<file path="config.mk">
export PLATFORM = ihp-sg13g2
export DESIGN_NAME = descrambler_flat
export DESIGN_NICKNAME = d
export VERILOG_FILES = /design/src/rtl/descrambler_pkg.sv /design/src/rtl/descrambler_if.sv /design/src/rtl/descrambler_strobe_watchdog.sv /design/src/rtl/descrambler.sv /design/src/flat_wrapper.sv
export SDC_FILE = /design/constraint.sdc
export NUM_CORES = 1
export LEC_CHECK = 0
export ABC_CLOCK_PERIOD_IN_PS = 1690
export BUFFER_PORTS_ARGS = -buffer_cell sg13g2_buf_2
export CORE_AREA = 22 22 97 100
export DETAILED_ROUTE_END_ITERATION = 8
export DIE_AREA = 0 0 119 122
export PLACE_DENSITY_LB_ADDON = 0.25
export SLEW_MARGIN = 20
export SYNTH_ARGS = -nofsm -noshare
export SYNTH_HDL_FRONTEND = slang
export SYNTH_HIERARCHICAL = 1
export SYNTH_SLANG_ARGS = --single-unit
export TNS_END_PERCENT = 100
</file>
<file path="constraint.sdc">
create_clock -name CLK -period 1.69 [get_ports CLK]
set_clock_uncertainty 0.15 [all_clocks]
set_input_delay 0.0845 -clock CLK [delete_from_list [all_inputs] [get_ports CLK]]
set_output_delay 0.0845 -clock CLK [all_outputs]
set_load 0.005 [all_outputs]
</file>
<file path="src/rtl/descrambler_pkg.sv">
// descrambler_pkg: scrambler polynomial constants shared by TX and RX, plus lock state encoding
package descrambler_pkg;
   localparam int SR_LEN = 20;
   localparam int TAP_A  = 2;
   localparam int TAP_B  = 19;
   localparam int FILL_W = $clog2(SR_LEN + 1);
   typedef enum logic {FLUSH = 1'b0, LOCK = 1'b1} lock_state_t;
endpackage

</file>
<file path="src/rtl/descrambler_if.sv">
// descrambler_if: received bitstream in, descrambled bitstream and lock status out
interface descrambler_if;
   logic data_in;
   logic bit_stb;
   logic sync_clr;
   logic data_out;
   logic data_valid;
   logic locked;
   modport master (output data_in, bit_stb, sync_clr, input data_out, data_valid, locked);
   modport slave  (input data_in, bit_stb, sync_clr, output data_out, data_valid, locked);
endinterface

</file>
<file path="src/rtl/descrambler_strobe_watchdog.sv">
// strobe_watchdog: pulses o_timeout after TIMEOUT consecutive clocks without a strobe
module strobe_watchdog #(
   parameter int TIMEOUT = 1024
) (
   input  logic i_clk,
   input  logic i_rst_n,
   input  logic i_stb,
   input  logic i_clr,
   output logic o_timeout
);
   localparam int W = $clog2(TIMEOUT);
   logic [W-1:0] r_idle;
   logic         w_expired;
   assign w_expired = r_idle == W'(TIMEOUT - 1);
   // a strobe arriving on the expiry cycle wins over the timeout
   assign o_timeout = w_expired && !i_stb && !i_clr;
   always_ff @(posedge i_clk or negedge i_rst_n) begin
      if (!i_rst_n)
         r_idle <= '0;
      else
         r_idle <= (i_stb || i_clr || w_expired) ? '0 : r_idle + 1'b1;
   end
endmodule

</file>
<file path="src/rtl/descrambler.sv">
// descrambler: self-synchronising x^3+x^20 descrambler with flush/lock tracking
module descrambler
   import descrambler_pkg::*;
#(
   parameter int IDLE_TIMEOUT = 1024
) (
   input logic         CLK,
   input logic         RESET_N,
   descrambler_if.slave bus
);
   logic [SR_LEN-1:0] r_hist;
   logic [FILL_W-1:0] r_fill;
   lock_state_t       r_state;
   lock_state_t       w_state_nx;
   logic              r_data_out;
   logic              r_data_valid;
   logic              w_timeout;
   logic              w_clr;
   logic              w_shift;
   strobe_watchdog #(.TIMEOUT(IDLE_TIMEOUT)) u_watchdog (
      .i_clk     (CLK),
      .i_rst_n   (RESET_N),
      .i_stb     (bus.bit_stb),
      .i_clr     (bus.sync_clr),
      .o_timeout (w_timeout)
   );
   assign w_clr   = bus.sync_clr || w_timeout;
   assign w_shift = bus.bit_stb && !bus.sync_clr;
   always_comb begin
      w_state_nx = r_state;
      w_state_nx = w_clr ? FLUSH : (w_shift && r_fill == FILL_W'(SR_LEN - 1)) ? LOCK : r_state;
   end
   always_ff @(posedge CLK or negedge RESET_N) begin
      if (!RESET_N)
         r_state <= FLUSH;
      else
         r_state <= w_state_nx;
   end
   // valid only once the history holds SR_LEN real bits, judged before this strobe counts
   always_ff @(posedge CLK or negedge RESET_N) begin
      if (!RESET_N) begin
         r_hist       <= '0;
         r_fill       <= '0;
         r_data_out   <= 1'b0;
         r_data_valid <= 1'b0;
      end else begin
         r_data_valid <= w_shift && r_fill == FILL_W'(SR_LEN);
         if (w_clr) begin
            r_hist <= '0;
            r_fill <= '0;
         end else if (w_shift) begin
            r_hist     <= {r_hist[SR_LEN-2:0], bus.data_in};
            r_data_out <= ~(bus.data_in ^ r_hist[TAP_A] ^ r_hist[TAP_B]);
            if (r_fill != FILL_W'(SR_LEN))
               r_fill <= r_fill + 1'b1;
         end
      end
   end
   assign bus.data_out   = r_data_out;
   assign bus.data_valid = r_data_valid;
   assign bus.locked     = r_state == LOCK;
endmodule

</file>
<file path="src/flat_wrapper.sv">
// flat-port wrapper written by rule: the top's interface ports become plain ports
module descrambler_flat import descrambler_pkg::*;
#(
   parameter int IDLE_TIMEOUT = 1024
)
  (CLK, RESET_N, bus_data_in, bus_bit_stb, bus_sync_clr, bus_data_out, bus_data_valid, bus_locked);
  descrambler_if bus_i ();
  input logic CLK;
  input logic RESET_N;
  input wire logic [$bits(bus_i.data_in)-1:0] bus_data_in;
  input wire logic [$bits(bus_i.bit_stb)-1:0] bus_bit_stb;
  input wire logic [$bits(bus_i.sync_clr)-1:0] bus_sync_clr;
  output wire logic [$bits(bus_i.data_out)-1:0] bus_data_out;
  output wire logic [$bits(bus_i.data_valid)-1:0] bus_data_valid;
  output wire logic [$bits(bus_i.locked)-1:0] bus_locked;
  assign bus_i.data_in = bus_data_in;
  assign bus_i.bit_stb = bus_bit_stb;
  assign bus_i.sync_clr = bus_sync_clr;
  assign bus_data_out = bus_i.data_out;
  assign bus_data_valid = bus_i.data_valid;
  assign bus_locked = bus_i.locked;
  descrambler #(.IDLE_TIMEOUT(IDLE_TIMEOUT)) u_core (.CLK(CLK), .RESET_N(RESET_N), .bus(bus_i));
endmodule
</file>
## After elaboration in Yosys (flattened, before gate mapping)

Cells that the tools add are included.

- Flip-flop bits (word level): 38
- Logic and storage cells: 39

- Eq/ne operators: 4
- Bitwise gates (word level): 4
- Multiplexer cells: 8
- Reduce and logical (&&, ||, !) cells: 15
- Add/subtract/negate cells: 2

Operator list:

| kind | count |
|---|---|
| 20-bit two-way mux | 2 |
| 5-bit two-way mux | 3 |
| 10-bit by 1-bit adder with 10-bit output (second input constant) | 1 |
| 10-bit equality test (second input constant) | 1 |
| 5-bit equality test (second input constant) | 2 |
| 10-bit two-way mux | 1 |
| 2-bit nonzero test | 3 |
| 5-bit by 1-bit adder with 5-bit output (second input constant) | 1 |
| 1-bit logical AND | 5 |
| 5-bit != test (second input constant) | 1 |
| 2-bit AND reduction | 2 |
| 1-bit logical OR | 3 |
| 1-bit logical NOT | 2 |
| 1-bit two-way mux | 2 |
| 1-bit NOT | 2 |
| 1-bit bitwise XOR | 2 |

## Depth between registers and ports, before layout

Gate-level depths: netlist of the first run.

- Word-level depth: 6
- Gate-level depth with buffers: 7
- Gate-level depth less buffers: 6

## Hierarchy

Netlist of the first run, hierarchy kept.

Modules (own cells, without submodules):

| module | seq. area each (um^2) | area each (um^2) | times used | cells an instance |
|---|---|---|---|---|
| descrambler | 1,371.7 | 2,295.2 | 1 | 127 |
| strobe_watchdog | 489.9 | 898.1 | 1 | 50 |

## Worst setup path before layout of the first run

OpenSTA, ideal clock, no wires.

- Path kind: register to register
- From: register u_core.u_watchdog.r_idle[0]
- To: register u_core.r_hist[1]
- Cell stages (with the launch flop): 8
- Buffers on the path: 3
- Setup slack: 509 ps
- Arrival: 908 ps
- Cells stage by stage: dfrbpq_1 > nand4_1 > buf_4 > nor3_1 > or2_1 > buf_2 > buf_4 > a21oi_1

- Longest elaborated chain between the ends: 5
- Elaborated cells between the ends (all ways): 6
- Those cells by class: eq/ne (1); mux (1); reduce/logical (4)

RTL lines:

| what | line | RTL |
|---|---|---|
| start: declaration | descrambler_strobe_watchdog.sv:12 | `logic [W-1:0] r_idle;` |
| start signal: assignment | descrambler_strobe_watchdog.sv:21 | `r_idle <= (i_stb \|\| i_clr \|\| w_expired) ? '0 : r_idle + 1'b1;` |
| 10-bit equality test (*) | descrambler_strobe_watchdog.sv:14 | `assign w_expired = r_idle == W'(TIMEOUT - 1);` |
| 1-bit logical AND (*) (2 in series) | descrambler_strobe_watchdog.sv:16 | `assign o_timeout = w_expired && !i_stb && !i_clr;` |
| named net u_core.w_timeout | descrambler.sv:17 | `logic w_timeout;` |
| 1-bit logical OR (*) | descrambler.sv:27 | `assign w_clr = bus.sync_clr \|\| w_timeout;` |
| 20-bit two-way mux / 2-bit nonzero test (equally long branches) | n/a |  |
| end signal: assignment | descrambler.sv:52 | `r_hist <= {r_hist[SR_LEN-2:0], bus.data_in};` |
| end: declaration | descrambler.sv:11 | `logic [SR_LEN-1:0] r_hist;` |

The timed path passes the listed nets; every way through them passes the cells marked *.
A chain may end at the register's enable or synchronous reset.

## Worst setup path in the final report of the first run

- From: input bus_sync_clr
- To: register u_core.r_hist[9]

- Longest elaborated chain between the ends: 4
- Elaborated cells between the ends (all ways): 6
- Those cells by class: mux (1); reduce/logical (5)

RTL lines:

| what | line | RTL |
|---|---|---|
| start: declaration | flat_wrapper.sv:12 | `input wire logic [$bits(bus_i.sync_clr)-1:0] bus_sync_clr;` |
| 1-bit logical NOT (*) | descrambler_strobe_watchdog.sv:16 |  |
| 1-bit logical AND (*) | descrambler_strobe_watchdog.sv:16 |  |
| named net u_core.w_timeout | descrambler.sv:17 |  |
| 1-bit logical OR (*) | descrambler.sv:27 |  |
| 20-bit two-way mux / 2-bit nonzero test (equally long branches) | n/a |  |

Marked as above.

==> results.md, run 1 <==
* Static Leak at 153.7 nW
* Fin util at 61.22%
* GPL Wtd Cong at 0.4650
* Pre-antenna DRT Iters at 4
* Setup crit end kind: flop
* Fin. Hold Viols at 0
* Commonest non-fill, non-tap cells in the layout: 38 x dfrbpq_1, 24 x nand2b_1, 24 x nand2_1, 24 x a21oi_1, 19 x buf_1
* H-tree Lvls at 3
* Max-slew headroom at 90.70%
* CP Data Arrival Time at 1330 ps
* Fill cell count at 283
* Deepest clock path buffer count at 2
* Die width at 119 um
* Maximum vdd drop at 2321 uV
* CP Class: in -> reg
* DR vias/cell at 5.870
* Most common cell after layout, fill and taps aside: dfrbpq_1
* Routed Wire Length at 4.244 mm
* RSZ-0062 raised after global routing: false
* Clock sink count at 38
* Worst reg2reg path depth at 5
* Cells after synthesis at 177
* Area of the multi-input gates at 1185 um2
* Tot Pwr at 1.691 mW
* Worst EP required at 1640 ps
* DRC errors left at 0
* Hold Path Cell Cnt at 4
* DP Cell Count at 193
* Die height at 122 um
* Clk Latency, worst-skew pair at 210 ps
* Register area share after synthesis at 58.30%
* HPWL after DPL at 3.184 mm
* Vias in the first global route at 1270
* Pins over their fanout limit at 0
* Fin Hold WS at 51.45 ps
* Reg area at 1862 um2
* Vias at 1215
* Largest fanout on the critical path at 8
* Synthesized flop and latch total at 38
* Finished Layout Cells at 207
* Max Slew Vio Count at 0
* Area Growth Syn to Fin at 8.523%
* Initial antenna violation count at 0
* Mapped Avg Cell Area at 18.04 um2
* Layout cell share with drive strength beyond 1 at 9.662%
* Setup TNS Final at 0 ps
* Port Buffers at 7
* GRT Overall Usage at 4.525%
* Total global routing overflow at 0
* # rows at 20
* Core Box Area at 5661 um2
* Wire length per cell at 20.50 um
* DRT iter0 DRCs at 29
* Net count, final at 212
* Least-Margin Pin Slew at 233.2 ps
* Synth Net Count at 182
* Starting density of the core at 56.41%
* Status: completed
* Die ar. at 14520 um2
* Root Buffer: buf_4
* Global-route wire length before repair at 7.164 mm
* I/O pin count at 8
* Clk slew on worst S/H paths at 40 ps
* CTS tree: done
* Netlist cell types at 25
* Well tap count at 0
* Largest net degree at the start of global routing at 9
* Worst path setup slack after routing at 305.2 ps
* Worst Hold Class: in -> reg
* FMAX at 722.1 MHz
* Mapped Area at 3193 um2
* Antenna Nets Post-Route at 0
* Power per cell area at 487.9 nW/um2
* Max-cap viol count at 0
* CP Launch Type: primary input
* Post-route cell area at 3466 um2
* Placed cell area at 3275 um2
* Endpoints failing setup at 0
* Number of antenna diodes at 0
* Pre-CTS WS at 378.2 ps
* Minimum clock period at 1385 ps
* CTS Buf Count at 9
* Fin crit share at 81.94%
* Warnings, synthesis at 5
-- state kept, by name, summed over array words and instances, names as in the netlist --
name	count
u_core/bus.data_out	1
u_core/bus.data_valid	1
u_core/bus.locked	1
u_core/r_fill	5
u_core/r_hist	20
u_core/u_watchdog/r_idle	10
-- worst max-delay path, cell delays in order --
cell and delay, ps:
dlygate4sd3_1 360, buf_2 100, nor2_1 130, nand3_1 110, nor3_1 140, or2_1 170, buf_1 180, a21oi_1 70
-- cell type report --
cell class / count / area share, %
flip-flops and latches: 38 / 53.72
repair buffers: 29 / 7.225
clock inverters: 2 / 0.3141
clock buffers: 9 / 3.770
inverters: 5 / 0.7853
multi-input cells: 124 / 34.19
-- per-layer routing --
| metal | routed length, um | vias up | GRT usage (%) | share of wire (%) |
|---|---|---|---|---|
| Metal5 | 0 | - | 0 | 0 |
| Metal4 | 34 | 0 | 0 | 0.80 |
| Metal3 | 1784 | 12 | 7.001 | 42 |
| Metal2 | 2425 | 537 | 11.80 | 57 |
| Metal1 | - | 666 | - | - |
-- cell usage after synthesis --
library cell | number | area share [%]
nand3_1 | 3 | 0.85
nor2_1 | 14 | 3.2
a21oi_1 | 24 | 6.8
inv_1 | 5 | 0.85
a21oi_2 | 1 | 0.45
nand2_1 | 24 | 5.5
mux2_1 | 4 | 2.3
nand4_1 | 3 | 1.0
buf_4 | 3 | 1.4
nor4_1 | 1 | 0.34
or3_1 | 3 | 1.2
xnor2_1 | 4 | 1.8
nor3_1 | 1 | 0.28
buf_2 | 5 | 1.4
nor2b_1 | 1 | 0.28
or3_2 | 1 | 0.45
buf_8 | 1 | 0.74
dfrbpq_1 | 38 | 58
o21ai_1 | 4 | 1.1
or2_1 | 2 | 0.57
nor3_2 | 2 | 1.0
and2_1 | 3 | 0.85
nand2b_1 | 24 | 6.8
buf_1 | 1 | 0.23
xor2_1 | 5 | 2.3
-- power by group --
group / internal [mW] / switching, mW / total, mW
clock network: 0.198 / 0.190 / 0.388
registers: 1.23 / 0.00630 / 1.23
logic: 0.0317 / 0.0375 / 0.0692
total: 1.46 / 0.234 / 1.69
-- final timing paths --
check | end | from | slack, ps
worst max-delay path | u_core/r_hist[9] | bus_sync_clr | 310
worst min-delay path | u_core/bus.data_valid | bus_bit_stb | 50
worst max register to register | u_core/r_hist[9] | u_core/u_watchdog/r_idle[6] | 360
worst min register to register | u_core/r_hist[5] | u_core/r_hist[4] | 140
max in group asynchronous | u_core/r_hist[15] | RESET_N | 640
min in group asynchronous | u_core/u_watchdog/r_idle[4] | RESET_N | 310
-- timing repair --
| item | CTS | global route |
|---|---|---|
| gates resized for setup | 0 | 0 |
| endpoints found under the hold margin | 5 | 0 |
| setup buffers | 0 | 0 |
| hold buffers | 3 | 0 |
-- kinds of logic after synthesis --
kind of cell,Yosys count,share of synthesized area (%)
buf+inv,15,4.602
simple gates,82,22.33
xor+xnor,9,4.091
mux,4,2.273
compound gates,29,8.409
flops,38,58.30
No activity file was read; power rests on OpenSTA's default activity.
==> run 2: changes to the inputs <==
--- a/config.mk
+++ b/config.mk
@@ -5,7 +5,7 @@
 export SDC_FILE = /design/constraint.sdc
 export NUM_CORES = 1
 export LEC_CHECK = 0
-export ABC_CLOCK_PERIOD_IN_PS = 1690
+export ABC_CLOCK_PERIOD_IN_PS = 1400
 export BUFFER_PORTS_ARGS = -buffer_cell sg13g2_buf_2
 export CORE_AREA = 22 22 97 100
 export DETAILED_ROUTE_END_ITERATION = 8
==> constraint.sdc (replaced) <==
create_clock -name CLK -period 1.4 [get_ports CLK]
set_clock_uncertainty 0.15 [all_clocks]
set_input_delay 0.07 -clock CLK [delete_from_list [all_inputs] [get_ports CLK]]
set_output_delay 0.07 -clock CLK [all_outputs]
set_load 0.005 [all_outputs]
==> run 2 against run 1 <==
  * Power increased by 21%
  * Register-to-register slack got worse by 180 ps
  * Critical path depth unchanged
  * Critical endpoint is now u_core/r_fill[1]
  * Hold slack got worse by 22 ps
  * Final area increased by 0.10%
  * Via count increased by 2.3%
==> results.md, run 2 (synthesis gave the netlist of run 1 again) <==
* Status: completed
* Fill cell count at 279 (-1.4%)
* Max Slew Vio Count at 0 (unchanged)
* Fin crit share at 92.21%
* Well tap count at 0 (unchanged)
* Hold Path Cell Cnt at 4 (unchanged)
* P_int at 1.759 mW (+21%)
* Max incr delay on CP at 360 ps (about the same)
* Flop pwr share at 72.6% (-0.4 points)
* DRC errors left at 0 (unchanged)
* Global-route wire length before repair at 7.502 mm (+4.7%)
* Area Growth Syn to Fin at 8.636%
* Root Buffer: buf_4
* Max reg flops at 20 (unchanged)
* # rows at 20 (unchanged)
* Starting density of the core at 56.41% (unchanged)
* Largest net degree at the start of global routing at 9 (unchanged)
* Max-cap viol count at 0 (unchanged)
* DR vias/cell at 6.005 (+2.3%)
* Endpoints failing setup at 0 (unchanged)
* Clk Latency, worst-skew pair at 220 ps (about the same)
* RSZ-0062 raised after global routing: false
* Die width at 119 um (unchanged)
* Fin. Hold Viols at 0 (unchanged)
* GPL Wtd Cong at 0.4644 (-0.13%)
* Reg2reg start: u_core/u_watchdog/r_idle[0]
* Worst R2R Setup Slack at 180 ps (-180 ps)
* Maximum vdd drop at 4297 uV (+85%)
* CP Class: in -> reg
* Clock share of power at 23.3% (+0.3 points)
* Crit-path slowest cell: dlygate4sd3_1
* Commonest non-fill, non-tap cells in the layout: 38 x dfrbpq_1, 24 x nand2b_1, 24 x nand2_1, 24 x a21oi_1, 17 x buf_1
* GRT Overall Usage at 4.828% (+0.30 points)
* Fin Hold WS at 29.75 ps (-21.70 ps)
* Worst Hold Class: in -> reg
* Worst EP required at 1350 ps (-290 ps)
* Power per cell area at 591.4 nW/um2 (+21%)
* Most common cell after layout, fill and taps aside: dfrbpq_1
* Layout cell share with drive strength beyond 1 at 11.59% (+1.9 points)
* Vias in the first global route at 1273 (+0.24%)
* CP Launch Type: primary input
* Pins over their fanout limit at 0 (unchanged)
* Post-route cell area at 3469 um2 (+0.10%)
* HPWL after DPL at 3.168 mm (-0.51%)
* Clock sink count at 38 (unchanged)
* Setup crit end kind: flop
* DRT iter0 DRCs at 68 (+130%)
* Total global routing overflow at 0 (unchanged)
* Wire length per cell at 20.94 um (+2.1%)
* Initial antenna violation count at 0 (unchanged)
* Largest register by flop count: u_core/r_hist
* Net Sw Frac at 14.27% (+0.47 points)
* Net count, final at 212 (unchanged)
* CP Data Arrival Time at 1240 ps (-90 ps)
* Largest fanout on the critical path at 5 (-3)
* Antenna Nets Post-Route at 0 (unchanged)
* Port Buffers at 7 (unchanged)
* Ordered list of cells on the worst path: dlygate4sd3_1 -> buf_2 -> nor2_1 -> nand3_1 -> nor3_2 -> or2_1 -> buf_1 -> nor2_1
* Routed Wire Length at 4.335 mm (+2.1%)
* Switching power at 292.8 uW (+25%)
* Worst path setup slack after routing at 109.0 ps (-196.2 ps)
* Max-slew headroom at 91.07% (+0.37 points)
* Number of antenna diodes at 0 (unchanged)
* Core Box Area at 5661 um2 (unchanged)
* H-tree Lvls at 3 (unchanged)
* CP most frequent cell: nor2_1
* Die ar. at 14520 um2 (unchanged)
* Pre-antenna DRT Iters at 4 (unchanged)
* FMAX at 774.6 MHz
* Placed cell area at 3284 um2 (+0.28%)
* Setup TNS Final at 0 ps (unchanged)
* Minimum clock period at 1291 ps
* Biggest regs: u_core/r_hist (20), u_core/u_watchdog/r_idle (10), u_core/r_fill (5)
* Hold_sp: bus_bit_stb
* Vias at 1243 (+2.3%)
* Die height at 122 um (unchanged)
* Clk slew on worst S/H paths at 40 ps (about the same)
* Worst hold path endpoint: u_core/r_hist[12]
* Pre-CTS WS at 127.2 ps (-251.0 ps)
* CTS Buf Count at 9 (unchanged)
* Reg2Reg Capture Point: u_core/r_fill[1]
* Least-Margin Pin Slew at 223.9 ps (-9.368 ps)
* Static Leak at 155.7 nW (+1.3%)
* Worst reg2reg path depth at 5 (unchanged)
* Comb pwr share at 4.1% (about the same)
* CTS tree: done
* Deepest clock path buffer count at 2 (unchanged)
* I/O pin count at 8 (unchanged)
-- run 2: repair_timing --
item / in CTS / in global routing
endpoints found under the hold margin: 2 / 0
setup endpoints to repair: 0 / 25
setup buffers: 0 / 0
resized for setup: 0 / 3
hold buffers: 2 / 0
-- run 2: cell type report --
class,count,area (um2),share of cell area [%]
flip-flops and latches,38,1862,53.66
multi-input cells,124,1192,34.36
repair buffers,29,246.8,7.113
clock buffers,9,130.6,3.766
inverters,5,27.22,0.7845
clock inverters,2,10.89,0.3138
-- run 2: metal layers --
metal	global-route usage [%]	vias to the layer above	wire length, um
Metal1	-	668	-
Metal2	14.06	553	2527
Metal3	6.408	22	1713
Metal4	0	0	94
Metal5	0	-	0
-- run 2: critical path, delay by kind of cell --
kind / cells / cell delay (ps)
buf+inv: 3 / 610
simple gates: 5 / 560
-- run 2: worst max-delay path by stage --
stage,startpoint,end,depth (start not counted)
5_1_grt,bus_sync_clr,u_core/r_fill[1],8
3_5_place_dp,u_core/u_watchdog/r_idle[0],u_core/r_hist[9],5
6_report,bus_sync_clr,u_core/r_fill[1],8
2_1_floorplan,u_core/u_watchdog/r_idle[0],u_core/r_hist[1],7
4_1_cts,bus_sync_clr,u_core/r_hist[8],8
3_3_place_gp,bus_bit_stb,u_core/r_hist[16],7
-- run 2: stage by stage --
stage / power, mW / util [%] / cells
floorplan: 1.555 / - / 177
global placement: 1.582 / 58.01 / 194
CTS: 2.064 / 61.09 / 207
finish: 2.052 / 61.28 / 207
detailed placement: 1.587 / 58.01 / 194
global route: 2.116 / 61.28 / 207
-- run 2: power by group through the flow --
stage / clock network, mW / logic [mW] / registers (mW)
2_1_floorplan: 0 / 0.0492 / 1.51
3_3_place_gp: 0 / 0.0768 / 1.51
3_5_place_dp: 0 / 0.0803 / 1.51
4_1_cts: 0.491 / 0.0846 / 1.49
5_1_grt: 0.533 / 0.0937 / 1.49
6_report: 0.478 / 0.0845 / 1.49
==> run 3: changes to the inputs <==
--- a/config.mk
+++ b/config.mk
@@ -11,6 +11,7 @@
 export DETAILED_ROUTE_END_ITERATION = 8
 export DIE_AREA = 0 0 119 122
 export PLACE_DENSITY_LB_ADDON = 0.25
+export REMOVE_ABC_BUFFERS = 1
 export SLEW_MARGIN = 20
 export SYNTH_ARGS = -nofsm -noshare
 export SYNTH_HDL_FRONTEND = slang
==> run 3 against run 2 <==
  * Worst setup slack improved by 3.7 ps
  * Non-clock buffer count rose by 6
  * Critical path type unchanged
  * Largest power group unchanged
  * Critical endpoint is now u_core/r_hist[12]
  * Final area grew 2.2%
  * Largest cell class unchanged
==> results.md, run 3 (synthesis gave the netlist of run 1 again) <==
* Total global routing overflow at 0 (unchanged)
* Hold Path Cell Cnt at 2 (-2)
* RSZ-0062 raised after global routing: false
* Clock sink count at 38 (unchanged)
* Ordered list of cells on the worst path: dlygate4sd3_1 -> buf_2 -> buf_1 -> buf_2 -> buf_1 -> buf_2 -> nand2_1 -> a21oi_1
* Max-cap viol count at 0 (unchanged)
* Vias at 1273 (+2.4%)
* Pre-antenna DRT Iters at 4 (unchanged)
* Die ar. at 14520 um2 (unchanged)
* Placed cell area at 3304 um2 (+0.61%)
* Net count, final at 218 (+2.8%)
* DRT iter0 DRCs at 53 (-22%)
* Clk slew on worst S/H paths at 40 ps (about the same)
* Area Growth Syn to Fin at 11.02%
* Routed Wire Length at 4.398 mm (+1.5%)
* Worst path setup slack after routing at 112.7 ps (+3.737 ps)
* Root Buffer: buf_4
* Crit path from: bus_bit_stb
* HPWL after DPL at 3.172 mm (+0.11%)
* Initial antenna violation count at 0 (unchanged)
* CP Launch Type: primary input
* Endpoints failing setup at 0 (unchanged)
* Pins over their fanout limit at 0 (unchanged)
* Global-route wire length before repair at 7.466 mm (-0.48%)
* Status: completed
* DR vias/cell at 5.977 (-0.47%)
* Worst R2R Setup Slack at 130 ps (-50 ps)
* Crit-path slowest cell: dlygate4sd3_1
* Max incr delay on CP at 340 ps (-20 ps)
* I/O pin count at 8 (unchanged)
* Pre-CTS WS at 133.0 ps (+5.777 ps)
* Fin Hold WS at 146.8 ps (+117.1 ps)
* Worst hold path endpoint: u_core/r_hist[10]
* Wire length per cell at 20.65 um (-1.4%)
* Clk Latency, worst-skew pair at 220 ps (about the same)
* Worst EP required at 1350 ps (about the same)
* Largest register by flop count: u_core/r_hist
* # rows at 20 (unchanged)
* Die height at 122 um (unchanged)
* Well tap count at 0 (unchanged)
* H-tree Lvls at 3 (unchanged)
* Most common cell after layout, fill and taps aside: dfrbpq_1
* DRC errors left at 0 (unchanged)
* Fin crit share at 91.95% (-0.27 points)
* Fin util at 62.63% (+1.3 points)
* Starting density of the core at 56.41% (unchanged)
* GRT Overall Usage at 4.713% (-0.12 points)
* CTS tree: done
* Worst reg2reg path depth at 5 (unchanged)
* Reg2Reg Capture Point: u_core/u_watchdog/r_idle[7]
* Power per cell area at 579.7 nW/um2 (-2.0%)
* Setup crit end kind: flop
* Maximum vdd drop at 3992 uV (-7.1%)
* Core Box Area at 5661 um2 (unchanged)
* Die width at 119 um (unchanged)
* FMAX at 776.8 MHz (+0.29%)
* Largest net degree at the start of global routing at 9 (unchanged)
* Biggest regs: u_core/r_hist (20), u_core/u_watchdog/r_idle (10), u_core/r_fill (5)
* Setup TNS Final at 0 ps (unchanged)
* Max reg flops at 20 (unchanged)
* Antenna Nets Post-Route at 0 (unchanged)
* Port Buffers at 7 (unchanged)
* Layout cell share with drive strength beyond 1 at 12.21% (+0.61 points)
* CTS Buf Count at 9 (unchanged)
* Fin. Hold Viols at 0 (unchanged)
* Max-slew headroom at 91.26% (+0.19 points)
* Post-CTS setup buffers at 0 (unchanged)
* Static Leak at 148.7 nW (-4.5%)
* Reg2reg start: u_core/u_watchdog/r_idle[0]
* CP Class: in -> reg
* Minimum clock period at 1287 ps (-3.737 ps)
* Number of antenna diodes at 0 (unchanged)
* Worst Hold Class: reg -> reg
* Vias in the first global route at 1316 (+3.4%)
* Max Slew Vio Count at 0 (unchanged)
* CP most frequent cell: buf_2
* Hold_sp: u_core/r_hist[9]
* Least-Margin Pin Slew at 219.1 ps (-4.716 ps)
* Commonest non-fill, non-tap cells in the layout: 38 x dfrbpq_1, 24 x nand2b_1, 24 x nand2_1, 24 x a21oi_1, 20 x buf_1
* Deepest clock path buffer count at 2 (unchanged)
* CP Data Arrival Time at 1230 ps (about the same)
* Post-route cell area at 3545 um2 (+2.2%)
* Largest fanout on the critical path at 8 (+3)
* GPL Wtd Cong at 0.4641 (about the same)
run 3: cell count changes in the layout (fill, tap and decap cells not counted):
cell	change
nor2_2	+1
or2_2	+1
dlygate4sd3_1	+3
buf_1	+3
or2_1	-1
nor2_1	-1
run 3: cell type report:
class / instances / area [um2]
fillers: 287 / 2116
flip-flops and latches: 38 / 1862
multi-input cells: 124 / 1198
repair buffers: 35 / 317.5
clock buffers: 9 / 130.6
inverters: 5 / 27.22
clock inverters: 2 / 10.89
run 3: worst max-delay path: cells and delay by family:
| kind | cells | cell delay (ps) |
|---|---|---|
| compound gates | 1 | 70 |
| buf+inv | 6 | 1020 |
| simple gates | 1 | 70 |
run 3: metrics by stage:
step	power (mW)	std cells
CTS	2.072	213
finish	2.055	213
global route	2.117	213
floorplan	1.538	167
detailed placement	1.588	197
global placement	1.584	197
run 3: routing by layer:
layer / part of all wire, % / routed length (um) / track usage [%]
Metal2: 57 / 2508 / 13.03
Metal3: 42 / 1835 / 6.754
Metal4: 1.3 / 55 / 0
Metal5: 0 / 0 / 0
run 3: worst max path at each step:
stage                                   end  cells past startpoint
after floorplan            u_core/r_fill[4]                      5
after global placement     u_core/r_hist[7]                      5
after detailed placement   u_core/r_hist[8]                      5
after CTS                 u_core/r_hist[13]                      8
after global routing      u_core/r_hist[12]                      8
final                     u_core/r_hist[12]                      8
run 3: what timing repair did:
action                                  in CTS  in global routing
gates resized for setup                      0                  6
endpoints found under the hold margin        8                  0
endpoints found under the setup margin       0                 24
hold buffers                                 5                  0
run 3: where the power goes:
| part | internal (mW) | switching [mW] | total [mW] |
|---|---|---|---|
| registers | 1.48 | 0.00788 | 1.49 |
| clock network | 0.240 | 0.238 | 0.478 |
| logic | 0.0419 | 0.0466 | 0.0886 |
